The PDK used here is IHP SG13G2 with a modified .lib file: the timing, capacitance and power values were changed, while the .lef, .gds and wire RC files are unchanged. All results below are for the modified .lib, and differ from what the original PDK gives.

`src/rtl/ifu_nway.sv`:
```
// N-wide instruction fetch unit: issues in-order MMU requests, tracks their metadata,
// and turns responses into instruction bundles, with drop-counted redirects and fetch exceptions.
package ifu_nway_pkg;
    typedef enum logic [1:0] {
        EXCP_ADEF = 2'd0,
        EXCP_TLBR = 2'd1,
        EXCP_PIF  = 2'd2,
        EXCP_PPI  = 2'd3
    } excp_t;
endpackage

module ifu_nway
    import ifu_nway_pkg::*;
#(
    parameter int          FETCH_WIDTH     = 2,
    parameter int          MAX_OUTSTANDING = 2,
    parameter logic [31:0] RESET_PC        = 32'h1c000000,
    localparam int         CW              = $clog2(FETCH_WIDTH + 1),
    localparam int         SW              = (FETCH_WIDTH > 1) ? $clog2(FETCH_WIDTH) : 1
) (
    input  logic                     clk,
    input  logic                     reset,
    input  logic [3:0]               ibuf_free,
    output logic                     out_valid,
    output logic [CW-1:0]            out_count,
    output logic [31:0]              out_pc,
    output logic [32*FETCH_WIDTH-1:0] out_insts,
    output logic                     out_pred_taken,
    output logic [31:0]              out_pred_target,
    output logic                     out_excp,
    output excp_t                    out_excp_type,
    input  logic                     redirect_valid,
    input  logic [31:0]              redirect_target,
    output logic [31:0]              pred_pc,
    input  logic                     pred_taken,
    input  logic [SW-1:0]            pred_slot,
    input  logic [31:0]              pred_target,
    output logic                     mmu_i_req,
    output logic [31:0]              mmu_i_addr,
    input  logic                     mmu_i_addr_ok,
    input  logic [CW-1:0]            mmu_i_count,
    input  logic                     mmu_i_data_ok,
    input  logic [32*FETCH_WIDTH-1:0] mmu_i_rdata,
    input  logic                     mmu_i_excp,
    input  excp_t                    mmu_i_excp_type
);
    localparam int          OW  = $clog2(MAX_OUTSTANDING + 1);
    localparam int          PW  = (MAX_OUTSTANDING > 1) ? $clog2(MAX_OUTSTANDING) : 1;
    localparam logic [31:0] NOP = 32'h03400000;

    logic [31:0]   r_fetch_pc;
    logic [OW-1:0] r_outstanding;
    logic [OW-1:0] r_drop;
    logic          r_halted;
    logic          r_pending_adef;
    logic [PW-1:0] r_wptr;
    logic [PW-1:0] r_rptr;

    logic [31:0]   r_q_pc     [MAX_OUTSTANDING];
    logic [CW-1:0] r_q_cnt    [MAX_OUTSTANDING];
    logic          r_q_taken  [MAX_OUTSTANDING];
    logic [31:0]   r_q_target [MAX_OUTSTANDING];

    logic          w_aligned;
    logic [3:0]    w_live;
    logic          w_req;
    logic          w_acc;
    logic [CW-1:0] w_slot;
    logic          w_taken;
    logic [CW-1:0] w_eff;
    logic [31:0]   w_seq_pc;
    logic          w_resp_emit;
    logic          w_adef_emit;
    logic [OW-1:0] w_out_next;

    function automatic logic [PW-1:0] ptr_inc(input logic [PW-1:0] p);
        if (p == PW'(MAX_OUTSTANDING - 1))
            return '0;
        return p + PW'(1);
    endfunction

    // Requests already being dropped do not occupy ibuf space when sampling ibuf_free.
    assign w_aligned   = (r_fetch_pc[1:0] == 2'b00);
    assign w_live      = 4'(r_outstanding - r_drop);
    assign w_req       = !reset && !r_halted && !r_pending_adef && w_aligned &&
                         (r_outstanding < OW'(MAX_OUTSTANDING)) && (ibuf_free > w_live);
    assign w_acc       = w_req && mmu_i_addr_ok;
    assign w_slot      = CW'(pred_slot);
    assign w_taken     = pred_taken && (w_slot < mmu_i_count);
    assign w_eff       = w_taken ? (w_slot + CW'(1)) : mmu_i_count;
    assign w_seq_pc    = r_fetch_pc + (32'(mmu_i_count) << 2);
    assign w_out_next  = r_outstanding + OW'(w_acc) - OW'(mmu_i_data_ok);
    assign w_resp_emit = !reset && mmu_i_data_ok && (r_drop == '0) && !r_halted && !redirect_valid;
    assign w_adef_emit = !reset && r_pending_adef && !r_halted && (r_outstanding == '0) &&
                         (ibuf_free != 4'd0) && !redirect_valid;

    assign mmu_i_req  = w_req;
    assign mmu_i_addr = r_fetch_pc;
    assign pred_pc    = r_fetch_pc;

    always_ff @(posedge clk) begin
        if (reset) begin
            r_fetch_pc     <= RESET_PC;
            r_outstanding  <= '0;
            r_drop         <= '0;
            r_halted       <= 1'b0;
            r_pending_adef <= 1'b0;
            r_wptr         <= '0;
            r_rptr         <= '0;
        end else begin
            r_outstanding <= w_out_next;
            if (w_acc)
                r_wptr <= ptr_inc(r_wptr);
            if (mmu_i_data_ok)
                r_rptr <= ptr_inc(r_rptr);

            if (redirect_valid)
                r_fetch_pc <= redirect_target;
            else if (w_acc)
                r_fetch_pc <= w_taken ? pred_target : w_seq_pc;

            // Everything still in flight after a redirect edge belongs to the old path.
            if (redirect_valid)
                r_drop <= w_out_next;
            else if (mmu_i_data_ok && (r_drop != '0))
                r_drop <= r_drop - OW'(1);

            if (redirect_valid) begin
                r_halted       <= 1'b0;
                r_pending_adef <= 1'b0;
            end else if (w_adef_emit || (w_resp_emit && mmu_i_excp)) begin
                r_halted       <= 1'b1;
                r_pending_adef <= 1'b0;
            end else if (!r_halted && !w_aligned) begin
                r_pending_adef <= 1'b1;
            end
        end
    end

    always_ff @(posedge clk) begin
        if (w_acc) begin
            r_q_pc[r_wptr]     <= r_fetch_pc;
            r_q_cnt[r_wptr]    <= w_eff;
            r_q_taken[r_wptr]  <= w_taken;
            r_q_target[r_wptr] <= pred_target;
        end
    end

    always_comb begin
        out_valid       = w_resp_emit || w_adef_emit;
        out_count       = r_q_cnt[r_rptr];
        out_pc          = r_q_pc[r_rptr];
        out_insts       = mmu_i_rdata;
        out_pred_taken  = r_q_taken[r_rptr];
        out_pred_target = r_q_target[r_rptr];
        out_excp        = 1'b0;
        out_excp_type   = mmu_i_excp_type;
        if (w_adef_emit) begin
            out_count       = CW'(1);
            out_pc          = r_fetch_pc;
            out_insts       = '0;
            out_insts[31:0] = NOP;
            out_pred_taken  = 1'b0;
            out_excp        = 1'b1;
            out_excp_type   = EXCP_ADEF;
        end else if (mmu_i_excp) begin
            out_count       = CW'(1);
            out_insts       = '0;
            out_insts[31:0] = NOP;
            out_pred_taken  = 1'b0;
            out_excp        = 1'b1;
        end
    end
endmodule

```
`config.mk`:
```
export PLATFORM = ihp-sg13g2
export DESIGN_NAME = ifu_nway
export DESIGN_NICKNAME = d
export VERILOG_FILES = /design/src/rtl/ifu_nway.sv
export SDC_FILE = /design/constraint.sdc
export NUM_CORES = 1
export LEC_CHECK = 0
export BUFFER_PORTS_ARGS = -buffer_cell sg13g2_buf_1
export CORE_ASPECT_RATIO = 0.7
export CORE_MARGIN = 20
export CORE_UTILIZATION = 53
export DETAILED_ROUTE_END_ITERATION = 10
export LIB_FILES = /design/modified/sg13g2_stdcell_typ_1p20V_25C.lib
export PLACE_DENSITY = 0.85
export SKIP_CTS_REPAIR_TIMING = 1
export SLEW_MARGIN = 5
export SYNTH_ARGS = -nofsm -noshare
export SYNTH_HDL_FRONTEND = slang
export SYNTH_SLANG_ARGS = --single-unit
```
`constraint.sdc`:
```
create_clock -name clk -period 1.65 [get_ports clk]
set_input_delay 0.0825 -clock clk [delete_from_list [all_inputs] [get_ports clk]]
set_output_delay 0.0825 -clock clk [all_outputs]
set_load 0.02 [all_outputs]
```
`ihp-sg13g2_excerpts/config.mk`:
```
# Excerpt of ihp-sg13g2/config.mk
# The design's config.mk overrides what is set with ?=.
export DONT_USE_CELLS += \
sg13g2_lgcp_1 \
sg13g2_sighold \
sg13g2_slgcp_1 \
sg13g2_dfrbp_2
export IO_PLACER_V ?= Metal2
export IO_PLACER_H ?= Metal3
export CORE_MARGIN ?= 17.5
export PLACE_DENSITY ?= 0.65
export MIN_ROUTING_LAYER    ?= Metal2
export MAX_ROUTING_LAYER    ?= Metal5
```
`ihp-sg13g2_excerpts/tech.lef`:
```
# Excerpt of ihp-sg13g2/lef/sg13g2_tech.lef
LAYER Metal2
  TYPE ROUTING ;
  DIRECTION VERTICAL ;
  PITCH 0.48 ;
  WIDTH 0.20 ;
END Metal2
LAYER Metal3
  TYPE ROUTING ;
  DIRECTION HORIZONTAL ;
  PITCH 0.42 ;
  WIDTH 0.20 ;
END Metal3
LAYER Metal4
  TYPE ROUTING ;
  DIRECTION VERTICAL ;
  PITCH 0.48 ;
  WIDTH 0.20 ;
END Metal4
LAYER Metal5
  TYPE ROUTING ;
  DIRECTION HORIZONTAL ;
  PITCH 0.42 ;
  WIDTH 0.20 ;
END Metal5
# Excerpt of ihp-sg13g2/lef/sg13g2_stdcell.lef
SITE CoreSite
  CLASS CORE ;
  SIZE 0.48 BY 3.78 ;
END CoreSite
```
`ihp-sg13g2_excerpts/setRC.tcl`:
```
# Excerpt of ihp-sg13g2/setRC.tcl
# kohm/um and pF/um, for estimates until the routed wires are extracted.
set_layer_rc -layer Metal2 -resistance 2.53519E-03 -capacitance 1.69121E-04
set_layer_rc -layer Metal3 -resistance 1.54329E-03 -capacitance 1.82832E-04
set_layer_rc -layer Metal4 -resistance 6.31424E-04 -capacitance 1.66454E-04
set_layer_rc -layer Metal5 -resistance 6.84051E-04 -capacitance 8.57431E-05
set_wire_rc -signal -resistance 2.07259E-03 -capacitance 1.73072E-04
set_wire_rc -clock -resistance 2.48603E-03 -capacitance 1.44812E-04
```
`ihp-sg13g2_excerpts/modified/cells.lib`:
```
/* modified .lib: these are not the original PDK's values */
/* Excerpt of the modified library that the flow read. Cells: for some kinds of gate, the type with
   the most total area after synthesis (run 1). It also covers part of the worst setup path after
   synthesis (run 1). Some of that path's arcs have their delay table, with only the index points
   near the path's slews and loads. Of an arc's conditions, only those that set its delay on the
   path are kept. The other tables are samples, cut to their first index points. Other cells,
   attributes and tables are omitted. */
/* /design/modified/sg13g2_stdcell_typ_1p20V_25C.lib (modified) */
library (sg13g2_stdcell_typ_1p20V_25C) {
  delay_model : table_lookup;
  capacitive_load_unit (1,pf);
  leakage_power_unit : "1pW";
  time_unit : "1ns";
  voltage_unit : "1V";
  input_threshold_pct_fall : 50;
  input_threshold_pct_rise : 50;
  nom_voltage : 1.2;
  output_threshold_pct_fall : 50;
  output_threshold_pct_rise : 50;
  slew_lower_threshold_pct_fall : 20;
  slew_lower_threshold_pct_rise : 20;
  slew_upper_threshold_pct_fall : 80;
  slew_upper_threshold_pct_rise : 80;
  power_lut_template (POWER_7x7ds1) {
    variable_1 : input_transition_time;
    variable_2 : total_output_net_capacitance;
  }
  lu_table_template (TIMING_DELAY_7x7ds1) {
    variable_1 : input_net_transition;
    variable_2 : total_output_net_capacitance;
  }
  power_lut_template (passive_POWER_7x1ds1) {
    variable_1 : input_transition_time;
  }
  cell (sg13g2_a21oi_1) {
    area : 9.072;
    cell_leakage_power : 132.793;
    pin (Y) {
      direction : "output";
      function : "!((A1*A2)+B1)";
      internal_power () {
        related_pin : "B1";
        rise_power (POWER_7x7ds1) {
          index_1 ("0.0186, 0.0966");
          index_2 ("0.001, 0.0234");
          values ( \
            "0.0019843, 0.00238021", \
            "0.00193171, 0.00216001" \
          );
        }
      }
    }
    pin (A1) {
      direction : "input";
      capacitance : 0.00310434;
      rise_capacitance : 0.0030755;
      fall_capacitance : 0.00313318;
    }
    pin (A2) {
      direction : "input";
      capacitance : 0.00314097;
      rise_capacitance : 0.00318869;
      fall_capacitance : 0.00309325;
    }
    pin (B1) {
      direction : "input";
      capacitance : 0.00296464;
      rise_capacitance : 0.00303726;
      fall_capacitance : 0.00289202;
    }
  }
  cell (sg13g2_a22oi_1) {
    area : 10.8486;
    pin (Y) {
      direction : "output";
      function : "!((A1*A2)+(B1*B2))";
      timing () {
        related_pin : "A1";
        timing_sense : negative_unate;
        timing_type : combinational;
        when : "(A2 * B1)";
        cell_fall (TIMING_DELAY_7x7ds1) {
          index_1 ("0.0186, 0.0966");
          index_2 ("0.001, 0.0234");
          values ( \
            "0.0364808, 0.114529", \
            "0.0623907, 0.149001" \
          );
        }
      }
    }
    pin (A1) {
      direction : "input";
      capacitance : 0.00319672;
      rise_capacitance : 0.00317299;
      fall_capacitance : 0.00322045;
    }
    pin (A2) {
      direction : "input";
      capacitance : 0.00318856;
      rise_capacitance : 0.00324147;
      fall_capacitance : 0.00313566;
    }
    pin (B1) {
      direction : "input";
      capacitance : 0.00312901;
      rise_capacitance : 0.0032703;
      fall_capacitance : 0.00298772;
    }
    pin (B2) {
      direction : "input";
      capacitance : 0.00310585;
      rise_capacitance : 0.00317115;
      fall_capacitance : 0.00304056;
    }
  }
  cell (sg13g2_and2_1) {
    area : 9.072;
    cell_leakage_power : 127.977;
    pin (X) {
      direction : "output";
      function : "(A*B)";
      timing () {
        related_pin : "A";
        timing_sense : positive_unate;
        timing_type : combinational;
        cell_rise (TIMING_DELAY_7x7ds1) {
          index_1 ("0.0186, 0.0966, 0.174");
          index_2 ("0.001, 0.0234, 0.039");
          values ( \
            "0.0503861, 0.102662, 0.135877", \
            "0.0748503, 0.127866, 0.161023", \
            "0.0909044, 0.144548, 0.177876" \
          );
        }
      }
    }
    pin (A) {
      direction : "input";
      capacitance : 0.00294937;
      rise_capacitance : 0.00295147;
      fall_capacitance : 0.00294726;
    }
    pin (B) {
      direction : "input";
      capacitance : 0.0029419;
      rise_capacitance : 0.00300382;
      fall_capacitance : 0.00287998;
    }
  }
  cell (sg13g2_buf_1) {
    area : 7.2576;
    cell_leakage_power : 108.111;
    pin (X) {
      direction : "output";
      function : "A";
    }
    pin (A) {
      direction : "input";
      capacitance : 0.00237656;
      rise_capacitance : 0.00240737;
      fall_capacitance : 0.00234575;
    }
  }
  cell (sg13g2_buf_4) {
    area : 14.5152;
    pin (X) {
      direction : "output";
      function : "A";
      timing () {
        related_pin : "A";
        timing_sense : positive_unate;
        timing_type : combinational;
        cell_fall (TIMING_DELAY_7x7ds1) {
          index_1 ("0.0186, 0.0966, 0.174");
          index_2 ("0.001, 0.0936");
          values ( \
            "0.0761824, 0.154508", \
            "0.121811, 0.201367", \
            "0.15192, 0.234022" \
          );
        }
      }
    }
    pin (A) {
      direction : "input";
      capacitance : 0.00388726;
      rise_capacitance : 0.00405216;
      fall_capacitance : 0.00372237;
    }
  }
  cell (sg13g2_dfrbpq_1) {
    area : 48.9888;
    cell_leakage_power : 770.879;
    pin (Q) {
      direction : "output";
      function : "IQ";
      timing () {
        related_pin : "CLK";
        timing_sense : non_unate;
        timing_type : rising_edge;
        cell_rise (TIMING_DELAY_7x7ds1) {
          index_1 ("0.0186, 0.0966, 0.174");
          index_2 ("0.0234, 0.039, 0.0648");
          values ( \
            "0.23928, 0.286062, 0.363681", \
            "0.280478, 0.327385, 0.404618", \
            "0.30807, 0.354965, 0.432186" \
          );
        }
      }
    }
    pin (CLK) {
      direction : "input";
      capacitance : 0.00299125;
      rise_capacitance : 0.0032069;
      fall_capacitance : 0.00273967;
      internal_power () {
        rise_power (passive_POWER_7x1ds1) {
          index_1 ("0.0186, 0.0966, 0.174");
          values ( \
            "0.00894791, 0.00863501, 0.00865639" \
          );
        }
      }
    }
    pin (D) {
      direction : "input";
      capacitance : 0.00153319;
      rise_capacitance : 0.00152229;
      fall_capacitance : 0.0015441;
    }
    pin (RESET_B) {
      direction : "input";
      capacitance : 0.00549359;
      rise_capacitance : 0.00550432;
      fall_capacitance : 0.00548465;
    }
    ff (IQ,IQN) {
      clear : "RESET_B'";
      clocked_on : "CLK";
      next_state : "D";
    }
  }
  cell (sg13g2_inv_1) {
    area : 5.4432;
    cell_leakage_power : 103.325;
    pin (Y) {
      direction : "output";
      function : "!(A)";
      timing () {
        related_pin : "A";
        timing_sense : negative_unate;
        timing_type : combinational;
        cell_rise (TIMING_DELAY_7x7ds1) {
          index_1 ("0.0186, 0.0966");
          index_2 ("0.001, 0.0234, 0.039");
          values ( \
            "0.0158348, 0.0653706, 0.0986655", \
            "0.0306717, 0.0980818, 0.132703" \
          );
        }
      }
    }
    pin (A) {
      direction : "input";
      capacitance : 0.0029248;
      rise_capacitance : 0.00297758;
      fall_capacitance : 0.00287202;
    }
  }
  cell (sg13g2_mux2_1) {
    area : 18.144;
    cell_leakage_power : 231.559;
    pin (X) {
      direction : "output";
      function : "(!S*A0)+(S*A1)";
      timing () {
        related_pin : "S";
        timing_sense : negative_unate;
        timing_type : combinational;
        when : "(A0 * !A1)";
        cell_fall (TIMING_DELAY_7x7ds1) {
          index_1 ("0.0186, 0.0966");
          index_2 ("0.001, 0.0234");
          values ( \
            "0.177417, 0.261996", \
            "0.22015, 0.304636" \
          );
        }
      }
      internal_power () {
        related_pin : "S";
        rise_power (POWER_7x7ds1) {
          index_1 ("0.0186, 0.0966");
          index_2 ("0.001, 0.0234, 0.039");
          values ( \
            "0.00508299, 0.00529613, 0.00531153", \
            "0.00503184, 0.00523417, 0.00526687" \
          );
        }
      }
    }
    pin (A0) {
      direction : "input";
      capacitance : 0.00241908;
      rise_capacitance : 0.00245602;
      fall_capacitance : 0.00238213;
    }
    pin (A1) {
      direction : "input";
      capacitance : 0.00250961;
      rise_capacitance : 0.0025464;
      fall_capacitance : 0.00247282;
    }
    pin (S) {
      direction : "input";
      capacitance : 0.00439377;
      rise_capacitance : 0.00443403;
      fall_capacitance : 0.00435351;
    }
  }
  cell (sg13g2_nand2_1) {
    area : 7.2576;
    cell_leakage_power : 151.929;
    pin (Y) {
      direction : "output";
      function : "!(A*B)";
    }
    pin (A) {
      direction : "input";
      capacitance : 0.00291479;
      rise_capacitance : 0.00295692;
      fall_capacitance : 0.00287266;
    }
    pin (B) {
      direction : "input";
      capacitance : 0.0030079;
      rise_capacitance : 0.00312699;
      fall_capacitance : 0.0028888;
    }
  }
  cell (sg13g2_nand4_1) {
    area : 10.8864;
    pin (Y) {
      direction : "output";
      function : "!(A*B*C*D)";
      timing () {
        related_pin : "C";
        timing_sense : negative_unate;
        timing_type : combinational;
        cell_fall (TIMING_DELAY_7x7ds1) {
          index_1 ("0.174, 0.3294");
          index_2 ("0.001, 0.0234");
          values ( \
            "0.130129, 0.33196", \
            "0.158191, 0.38159" \
          );
        }
      }
    }
    pin (A) {
      direction : "input";
      capacitance : 0.00289974;
      rise_capacitance : 0.00293149;
      fall_capacitance : 0.00286798;
    }
    pin (B) {
      direction : "input";
      capacitance : 0.00304044;
      rise_capacitance : 0.00313805;
      fall_capacitance : 0.00294283;
    }
    pin (C) {
      direction : "input";
      capacitance : 0.00305936;
      rise_capacitance : 0.0031698;
      fall_capacitance : 0.00294892;
    }
    pin (D) {
      direction : "input";
      capacitance : 0.00302933;
      rise_capacitance : 0.00315248;
      fall_capacitance : 0.00290619;
    }
  }
  cell (sg13g2_nor2_1) {
    area : 7.2576;
    cell_leakage_power : 77.1189;
    pin (Y) {
      direction : "output";
      function : "!(A+B)";
    }
    pin (A) {
      direction : "input";
      capacitance : 0.00407451;
      rise_capacitance : 0.00403632;
      fall_capacitance : 0.0041127;
    }
    pin (B) {
      direction : "input";
      capacitance : 0.00391154;
      rise_capacitance : 0.00401031;
      fall_capacitance : 0.00381276;
    }
  }
  cell (sg13g2_nor4_1) {
    area : 10.8864;
    pin (Y) {
      direction : "output";
      function : "!(A+B+C+D)";
      timing () {
        related_pin : "A";
        timing_sense : negative_unate;
        timing_type : combinational;
        cell_rise (TIMING_DELAY_7x7ds1) {
          index_1 ("0.0186, 0.0966");
          index_2 ("0.001, 0.0234, 0.039");
          values ( \
            "0.0996482, 0.329038, 0.486734", \
            "0.121398, 0.351459, 0.509554" \
          );
        }
      }
    }
    pin (A) {
      direction : "input";
      capacitance : 0.00400224;
      rise_capacitance : 0.00395622;
      fall_capacitance : 0.00404826;
    }
    pin (B) {
      direction : "input";
      capacitance : 0.00402402;
      rise_capacitance : 0.00401179;
      fall_capacitance : 0.00403624;
    }
    pin (C) {
      direction : "input";
      capacitance : 0.00398292;
      rise_capacitance : 0.00400147;
      fall_capacitance : 0.00396436;
    }
    pin (D) {
      direction : "input";
      capacitance : 0.00379567;
      rise_capacitance : 0.00391878;
      fall_capacitance : 0.00367258;
    }
  }
  cell (sg13g2_o21ai_1) {
    area : 9.072;
    cell_leakage_power : 173.497;
    pin (Y) {
      direction : "output";
      function : "!((A1+A2)*B1)";
      timing () {
        related_pin : "A1";
        timing_sense : negative_unate;
        timing_type : combinational;
        cell_rise (TIMING_DELAY_7x7ds1) {
          index_1 ("0.0186, 0.0966");
          index_2 ("0.001, 0.0234");
          values ( \
            "0.0614942, 0.205737", \
            "0.0877204, 0.235549" \
          );
        }
      }
    }
    pin (A1) {
      direction : "input";
      capacitance : 0.00374242;
      rise_capacitance : 0.00384524;
      fall_capacitance : 0.0036396;
    }
    pin (A2) {
      direction : "input";
      capacitance : 0.00370807;
      rise_capacitance : 0.00391557;
      fall_capacitance : 0.00350056;
    }
    pin (B1) {
      direction : "input";
      capacitance : 0.00356269;
      rise_capacitance : 0.00366258;
      fall_capacitance : 0.0034628;
    }
  }
  cell (sg13g2_or2_1) {
    area : 9.072;
    cell_leakage_power : 125.236;
    pin (X) {
      direction : "output";
      function : "(A+B)";
      timing () {
        related_pin : "A";
        timing_sense : positive_unate;
        timing_type : combinational;
        cell_rise (TIMING_DELAY_7x7ds1) {
          index_1 ("0.0186, 0.0966");
          index_2 ("0.001, 0.0234");
          values ( \
            "0.0586214, 0.127235", \
            "0.0972716, 0.166429" \
          );
        }
      }
    }
    pin (A) {
      direction : "input";
      capacitance : 0.00241938;
      rise_capacitance : 0.00241011;
      fall_capacitance : 0.00242863;
    }
    pin (B) {
      direction : "input";
      capacitance : 0.00225118;
      rise_capacitance : 0.00230198;
      fall_capacitance : 0.00220036;
    }
  }
  cell (sg13g2_tiehi) {
    area : 7.2576;
    cell_leakage_power : 87.6798;
    pin (L_HI) {
      direction : "output";
      function : "1";
    }
  }
  cell (sg13g2_xnor2_1) {
    area : 14.5152;
    cell_leakage_power : 229.825;
    pin (Y) {
      direction : "output";
      function : "!(A^B)";
      timing () {
        related_pin : "A";
        timing_sense : non_unate;
        timing_type : combinational;
        cell_rise (TIMING_DELAY_7x7ds1) {
          index_1 ("0.0186, 0.0966, 0.174");
          index_2 ("0.001, 0.0234");
          values ( \
            "0.0369893, 0.126762", \
            "0.0557177, 0.148636", \
            "0.0673521, 0.16753" \
          );
        }
      }
    }
    pin (A) {
      direction : "input";
      capacitance : 0.00618397;
      rise_capacitance : 0.00622048;
      fall_capacitance : 0.00614746;
    }
    pin (B) {
      direction : "input";
      capacitance : 0.00559714;
      rise_capacitance : 0.00562057;
      fall_capacitance : 0.00557371;
    }
  }
}
```
The following results are with the modified .lib, not the original.
The excerpt's cells in the synthesized netlist (run 1).
Instances and area: dfrbpq_1 (number 175, total area 8573.0 um^2); mux2_1 (number 163, total area 2957.5 um^2); a21oi_1 (number 98, total area 889.1 um^2); o21ai_1 (number 92, total area 834.6 um^2); and2_1 (number 74, total area 671.3 um^2); buf_1 (number 83, total area 602.4 um^2); nor2_1 (number 69, total area 500.8 um^2); nand2_1 (number 64, total area 464.5 um^2); buf_4 (number 16, total area 232.2 um^2); nand4_1 (number 14, total area 152.4 um^2); a22oi_1 (number 14, total area 151.9 um^2); inv_1 (number 18, total area 98.0 um^2); nor4_1 (number 8, total area 87.1 um^2); or2_1 (number 9, total area 81.6 um^2); xnor2_1 (number 5, total area 72.6 um^2); tiehi (number 1, total area 7.3 um^2); other types (18) (number 176, total area 1903.3 um^2); total (number 1079, total area 18279.6 um^2).

Slew, load and delay along the worst setup path after synthesis (run 1). No wires, ideal clock.

Path type: reg-to-reg. Clock arrival at the launching flip-flop: 0.0000 ns.

Arc by arc: dfrbpq_1 (pins CLK -> Q, transitions rise -> rise, input transition 0.0000 ns, fanout 3, output load 0.0265 pF, cell delay 0.2386 ns, output arrival 0.2386 ns); buf_4 (pins A -> X, transitions rise -> rise, input transition 0.1246 ns, fanout 6, output load 0.0228 pF, cell delay 0.1727 ns, output arrival 0.4113 ns); a22oi_1 (pins A1 -> Y, transitions rise -> fall, input transition 0.0537 ns, fanout 1, output load 0.0037 pF, cell delay 0.0581 ns, output arrival 0.4694 ns); buf_4 (pins A -> X, transitions fall -> fall, input transition 0.0466 ns, fanout 6, output load 0.0224 pF, cell delay 0.1107 ns, output arrival 0.5801 ns); nor4_1 (pins A -> Y, transitions fall -> rise, input transition 0.0400 ns, fanout 3, output load 0.0093 pF, cell delay 0.1905 ns, output arrival 0.7706 ns); nand4_1 (pins C -> Y, transitions rise -> fall, input transition 0.1880 ns, fanout 1, output load 0.0027 pF, cell delay 0.1482 ns, output arrival 0.9188 ns); buf_2 (pins A -> X, transitions fall -> fall, input transition 0.0876 ns, fanout 5, output load 0.0158 pF, cell delay 0.1384 ns, output arrival 1.0572 ns); nor2_1 (pins B -> Y, transitions fall -> rise, input transition 0.0477 ns, fanout 1, output load 0.0044 pF, cell delay 0.0559 ns, output arrival 1.1130 ns); mux2_1 (pins S -> X, transitions rise -> fall, input transition 0.0519 ns, fanout 1, output load 0.0036 pF, cell delay 0.2056 ns, output arrival 1.3187 ns); o21ai_1 (pins A1 -> Y, transitions fall -> rise, input transition 0.0476 ns, fanout 1, output load 0.0015 pF, cell delay 0.0746 ns, output arrival 1.3933 ns).

Data arrival time: 1.3933 ns. Required time: 1.5141 ns. Path slack: 0.1208 ns.

The following results are with the modified .lib, not the original.
==> results of run 1 <==
per-stage QoR:
stage                     hold slack [ps]  total power (µW)  TNS (ps)
after floorplan                       182              7750         0
after global routing                -17.4             13200    -34410
after global placement                262              8570         0
after detailed placement              269              8680     -1840
after CTS                            -251             12000    -28430
final                               -17.6             12800    -22490
synth_stat cells, drive strengths merged:
master / n / area [µm²]
nand4: 14 / 152
nand2: 65 / 475
or4: 2 / 29.0
or2: 9 / 81.6
buf: 135 / 1280
nor2b: 43 / 390
nand2b: 15 / 136
and4: 9 / 131
a21o: 14 / 178
and2: 74 / 671
nand3: 23 / 209
inv: 20 / 116
and3: 8 / 102
nor2: 72 / 533
a21oi: 98 / 889
a22oi: 14 / 152
or3: 2 / 25.4
a221oi: 4 / 58.1
mux2: 163 / 2960
xnor2: 5 / 72.6
nor3: 12 / 116
nand3b: 2 / 25.4
nor4: 8 / 87.1
o21ai: 92 / 835
tiehi: 1 / 7.26
dfrbpq: 175 / 8570
power groups by stage:
stage | clock network [µW] | logic [µW] | registers [µW]
finish | 3430 | 3110 | 6230
global route | 3600 | 3340 | 6300
CTS | 3380 | 2480 | 6190
detailed placement | 0 | 2450 | 6230
global placement | 0 | 2380 | 6190
floorplan | 0 | 1650 | 6100
per-layer routing:
| metal | vias up | global-route usage, % | wire [µm] |
|---|---|---|---|
| Metal1 | 5056 | - | - |
| Metal2 | 5227 | 31.5 | 32300 |
| Metal3 | 809 | 19.9 | 23700 |
| Metal4 | 30 | 0.236 | 5960 |
| Metal5 | - | 0 | 407 |
worst max-delay path by stage:
stage	start	to	slack [ps]	cells after the start
6_report	r_halted	out_pc[15]	-230	8
3_3_place_gp	r_outstanding[0]	r_q_pc[0][13]	3	8
4_1_cts	r_halted	out_pc[10]	-390	9
3_5_place_dp	r_outstanding[0]	r_q_pc[0][2]	-70	8
5_1_grt	r_halted	out_pc[15]	-330	8
2_1_floorplan	mmu_i_addr[3]	mmu_i_addr[22]	120	9
area by class of cell:
type / instances / area [µm²]
sequential: 175 / 8580
multi-input combinational: 748 / 8510
timing repair buffer: 610 / 8100
fill: 1036 / 5350
clock buffer: 49 / 1500
tie: 175 / 1270
inverter: 20 / 129
clock inverter: 15 / 81.6
sequential cells by signal, summed over array words and instances (netlist names), named ones only:
signal and flops:
r_q_target 64, r_q_pc 64, mmu_i_addr 32, r_rptr 1, r_pending_adef 1, r_outstanding 2, r_drop 2, r_q_cnt 4
r_wptr 1, r_halted 1, r_q_taken 2
worst min-delay path, cell delays in order:
cell,delay [ps]
sg13g2_buf_1,70
sg13g2_a22oi_1,130
sg13g2_a21oi_1,60
sg13g2_a21o_1,60
cell families (layout without fill, tap and decap cells):
logic type / Yosys count / count (layout) / synth area share (%)
mux: 163 / 163 / 16.2
xor+xnor: 5 / 5 / 0.397
other cells: 1 / 175 / 0.0397
flops: 175 / 175 / 46.9
simple gates: 358 / 358 / 17.3
compound gates: 222 / 222 / 11.6
buf+inv: 155 / 694 / 7.62
cell usage in the layout, fill, tap and decap left out, drive strengths merged, types with 65 or more instances in the layout:
| cell | count |
|---|---|
| nand2 | 65 |
| nor2 | 72 |
| tiehi | 175 |
| and2 | 74 |
| buf | 593 |
| o21ai | 92 |
| a21oi | 98 |
| dfrbpq | 175 |
| mux2 | 163 |
| dlygate4sd3 | 66 |
==> results.txt, run 1 <==
----------------------------------------------------
[Pwr]
  Clock Power Share ... 26.8%
  Pwr per Cell Area ... 453 nW/µm²
  Switching pwr ... 3810 µW
  Portion of total power attributed to combinational logic ... 24.4%
  Internal power contribution ... just under 9000 µW
  Leakage power of the design ... between 0.8 and 0.9 µW
  Sequential share of power ... 48.8%
  Worst vdd rail ir drop ... slightly below 6000 µV
  Sw Ratio ... 29.9%

[Clock tree]
  Worst-skew pair later-pin latency ... slightly below 500 ps
  Clock transition time at the flip-flop clock pins of the worst setup and hold paths ... 40 ps
  Maximum root-to-sink buffer count ... 3
  Num CTS Buffers ... 49
  Total number of clock tree sinks ... 175
  Root Driver ... sg13g2_buf_8
  CTS tree ... done
  Total number of H-tree levels ... 5

[Route]
  Post-route DRC ... 0
  Via density per instance ... 6.21
  ANT nets after route ... 0
  Final Routed Wirelength ... 62300 µm
  Total iterations of the first detailed-routing run ... 5
  Average wire length per cell after detail routing ... 34.8 µm
  Vias post-DR ... roughly 11000
  Number of DRC violations after detailed-routing iteration 0 ... 1002

[STA]
  Final Slew Violations ... 0
  Final period utilization ... 114%
  Unrepaired setup endpoints after global routing ... true
  Setup-failing EPs final ... 196
  Worst setup slack after layout ... -230 ps
  Final Skew ... 14.1 ps
  Min Clock Period, post-route ... 1880 ps
  Rel. slew slack ... 84.7%
  Highest clock rate ... 532 MHz
  Worst slack on hold paths ... -17.6 ps
  Endpoints failing hold ... 2
  Slew at the pin with the worst max-slew slack ... ~380 ps
  Pins over their fanout limit ... 1

[Floorplan]
  Starting density of the core ... 54.5%
  Number of top-level pins ... 344
  Die outline area ... 51200 µm²
  Placement row count ... 40
  Placeable core area ... roughly 34000 µm²
  Chip Width ... 262 µm
  # Taps ... 0
  Die outline height ... 195 µm

[Job]
  Number of maximum-capacitance violations ... 0

[Placement]
  Worst slack at placement ... -75.0 ps
  Port Buf Inserts ... 343
  Placed cell area ... 22300 µm²
  Final GP Congestion ... 0.578
  Placed cells ... 1625
  HPWL after detailed placement ... 41000 µm

[Yosys]
  Post-Synthesis Cell Area ... ~18000 µm²
  Yosys Warn Count ... 1
  Number of library cell types mapped by synthesis ... 34
  Total of flip-flops plus latches after synthesis ... approximately 180
  Sequential share of the synthesized area ... 46.9%
  Post-Synthesis Mean Instance Area ... ~17 µm²
  Syn Inst Count ... 1079

[Worst setup path]
  CP Data Required Time ... 1570 ps
  CP max stage cell ... sg13g2_nand4_1
  Worst path bufs/invs ... 5
  Data arrival time of the critical path ... 1800 ps
  Launch instance of the worst register-to-register path ... r_halted
  Worst R2R End ... r_q_pc[1][12]
  Largest fanout on the critical path ... 6
  Endpoint class of the critical path ... output pin
  Crit-path max cell delay ... 230 ps
  Worst reg-to-reg setup slack ... -190 ps
  Cells traversed along the worst timing path ... buf_8 -> nor2_2 -> nand4_1 -> buf_8 -> buf_16 -> buf_16 -> o21ai_1 -> buf_2
  Critical Setup Path Class ... reg -> out
  Critical path's top delay family ... buffers and inverters
  Cell depth of the worst flop-to-flop path ... 11
  Kind of start point of the critical path ... flop

[Final layout]
  Relative area change from synthesis to final layout ... 54.1%
  Share of layout cells above drive strength 1 ... approximately 17%
  Cell Count, Final, Fillers Out ... 1792
  Final net count ... 1923
  Final core area utilization ... approximately 84%
  Cell area after layout ... between 20000 and 30000 µm²
  Diode count ... 0

[Hold path]
  Hold Path End ... mmu_i_addr[17]
  Worst min-delay path startpoint ... redirect_target[17]
  Cell depth of the worst min-delay path ... 4
  HP Class ... in -> reg

[Outcome]
  Failing checks ... hold timing, fanout limit, setup timing
  Run status ... finished, violations left

[Global route]
  Global-route wire length before repair ... approximately 74000 µm
  Maximum number of pins on one net before global-route repair ... 17
  Aggregate global routing overflow ... 0
  Via count of the first global-routing pass ... 9714
  Initial antenna violation count ... 0
  Global router's overall resource usage ... 12.6%

----------------------------------------------------
No activity file was read; power rests on OpenSTA's default activity.
==> inputs of run 2 (changes only) <==
CORE_ASPECT_RATIO = 1.25   (was 0.7)
The following results are with the modified .lib, not the original.
==> run 2 against run 1 <==
The flow finishes with violations (fanout limit, setup timing). Final area decreased by 5.7%. Routed wire length decreased by 10%. Maximum frequency increased by 5.2%. Utilization decreased by 5.5 points. Critical path depth increased by 1. Clock skew decreased by 4.2 ps. Critical path type unchanged. Largest power group unchanged. Highest routed layer unchanged.
==> results.txt, run 2 (synthesis results as in run 1) <==
----------------------------------------------------
[Placement]
  Placed cell area ... 22200 µm² (-0.11%)
  Port Buf Inserts ... 343 (unchanged)
  HPWL after detailed placement ... 41000 µm (-0.15%)
  Final GP Congestion ... 0.611 (+5.7%)

[Final layout]
  Commonest non-fill, non-tap cells in the layout ... 350 x sg13g2_buf_1, 175 x sg13g2_tiehi, 170 x sg13g2_dfrbpq_1
  Diode count ... 0 (unchanged)
  Final core area utilization ... 78.6% (-5.5 points)
  Share of layout cells above drive strength 1 ... 13.6% (-3.4 points)
  Most common library cell in the layout ignoring fill and taps ... sg13g2_buf_1
  Cell area after layout ... 26600 µm² (-5.7%)
  Relative area change from synthesis to final layout ... 45.3%
  Final net count ... 1900 (-1.2%)

[Worst setup path]
  Endpoint class of the critical path ... output pin
  Kind of start point of the critical path ... flop
  Data arrival time of the critical path ... 1700 ps (-100 ps)
  Cell depth of the worst flop-to-flop path ... 10 (-1)
  Largest fanout on the critical path ... 8 (+2)
  Launch instance of the worst register-to-register path ... r_outstanding[0]
  Worst reg-to-reg setup slack ... -40 ps (+150 ps)
  Critical Setup Path Class ... reg -> out
  Start point of the critical path ... r_halted
  Worst R2R End ... mmu_i_addr[24]
  CP Data Required Time ... 1570 ps (about the same)

[Floorplan]
  Die outline area ... 51000 µm² (-0.28%)
  Chip Width ... 206 µm (-21%)
  Placement row count ... 54 (+35%)
  # Taps ... 0 (unchanged)
  Number of top-level pins ... 344 (unchanged)
  Die outline height ... 248 µm (+27%)
  Starting density of the core ... 54.1% (-0.44 points)
  Placeable core area ... 33800 µm² (+0.81%)

[Route]
  Final Routed Wirelength ... 56100 µm (-10%)
  Vias post-DR ... 10500 (-6.0%)
  Number of DRC violations after detailed-routing iteration 0 ... 880 (-12%)
  Post-route DRC ... 0 (unchanged)
  Total iterations of the first detailed-routing run ... 5 (unchanged)
  Average wire length per cell after detail routing ... 31.7 µm (-8.8%)
  ANT nets after route ... 0 (unchanged)
  Via density per instance ... 5.91 (-4.8%)

[Outcome]
  Run status ... finished, violations left
  Failing checks ... fanout limit, setup timing

[Clock tree]
  Total number of clock tree sinks ... 175 (unchanged)
  Clock transition time at the flip-flop clock pins of the worst setup and hold paths ... 30 ps (about the same)
  Num CTS Buffers ... 49 (unchanged)
  CTS tree ... done
  Root Driver ... sg13g2_buf_8
  Worst-skew pair later-pin latency ... 480 ps (about the same)
  Maximum root-to-sink buffer count ... 3 (unchanged)
  Total number of H-tree levels ... 5 (unchanged)

[Global route]
  Metal4 capacity usage during global routing ... 1.22% (+0.99 points)
  Global-route wire length before repair ... 71500 µm (-2.8%)
  Via count of the first global-routing pass ... 9349 (-3.8%)
  Initial antenna violation count ... 0 (unchanged)
  Metal2 Use GR ... 30.9% (-0.56 points)
  Aggregate global routing overflow ... 0 (unchanged)
  Maximum number of pins on one net before global-route repair ... 17 (unchanged)
  Global routing usage on Metal3 ... 19.3% (-0.58 points)
  Global router's overall resource usage ... 12.5% (-0.066 points)
  Most congested layer reported by global routing ... Metal2

[Pwr]
  Leakage power of the design ... 0.922 µW (+12%)
  Pwr per Cell Area ... 467 nW/µm² (+3.0%)
  Worst vdd rail ir drop ... 7190 µV (+22%)
  Total Power Consumption ... 12400 µW (-2.9%)

[STA]
  Setup-failing EPs final ... 80 (-59%)
  Endpoints failing hold ... 0 (-2)
  Final Skew ... 9.95 ps (-4.20 ps)
  Final period utilization ... 108% (-5.6 points)
  Total negative slack for setup checks ... -5350 ps (+17140 ps)
  Slew at the pin with the worst max-slew slack ... 338 ps (-45.5 ps)
  Unrepaired setup endpoints after global routing ... true
  Worst setup slack after layout ... -137 ps (+93.1 ps)
  Rel. slew slack ... 86.5% (+1.8 points)
  Highest clock rate ... 560 MHz (+5.2%)
  Final Slew Violations ... 0 (unchanged)
  Min Clock Period, post-route ... 1790 ps (-93.1 ps)
  Pins over their fanout limit ... 1 (unchanged)

[Job]
  Number of maximum-capacitance violations ... 0 (unchanged)

[Hold path]
  Hold Path End ... r_q_cnt[0][1]
  HP Class ... in -> reg
  Worst min-delay path startpoint ... mmu_i_count[1]
  Cell depth of the worst min-delay path ... 4 (unchanged)

----------------------------------------------------
-- run 2: worst max path at each step --
stage,cells after the start,endpoint,slack (ps)
6_report,9,out_insts[21],-140
5_1_grt,9,out_insts[21],-220
3_5_place_dp,10,out_insts[50],-80
3_3_place_gp,10,r_q_target[1][0],80
4_1_cts,8,out_insts[50],-420
2_1_floorplan,9,mmu_i_addr[22],120
-- run 2: layer usage --
layer / wire [µm] / share of wire, %
Metal4: 4940 / 8.8
Metal3: 23600 / 42
Metal2: 27400 / 49
Metal5: 82 / 0.15
-- run 2: final cells by class --
type / instances / area, µm²
clock buffer: 49 / 1500
fill: 1297 / 7240
timing repair buffer: 587 / 6660
multi-input combinational: 748 / 8340
tie: 175 / 1270
inverter: 20 / 116
sequential: 175 / 8580
clock inverter: 15 / 81.6
-- run 2: power breakdown --
part           switching (µW)  internal, µW
Clock                    1500          1900
Combinational            1700          1110
Sequential                391          5800
Total                    3590          8810
-- run 2: stage by stage --
stage | hold WS (ps) | instances | setup WS (ps)
global placement | 261 | 1622 | 79.4
detailed placement | 259 | 1623 | -78.2
finish | 49.8 | 1769 | -137
CTS | -253 | 1687 | -423
floorplan | 182 | 1253 | 121
global route | 44.2 | 1769 | -215
-- run 2: worst max-delay path: stages, from the launching register on --
cell,delay (ps)
sg13g2_dfrbpq_2,220
sg13g2_nor2_2,70
sg13g2_nand4_1,140
sg13g2_buf_4,150
sg13g2_nor2b_2,120
sg13g2_buf_8,130
sg13g2_buf_8,100
sg13g2_buf_8,100
sg13g2_and2_1,90
sg13g2_buf_8,110
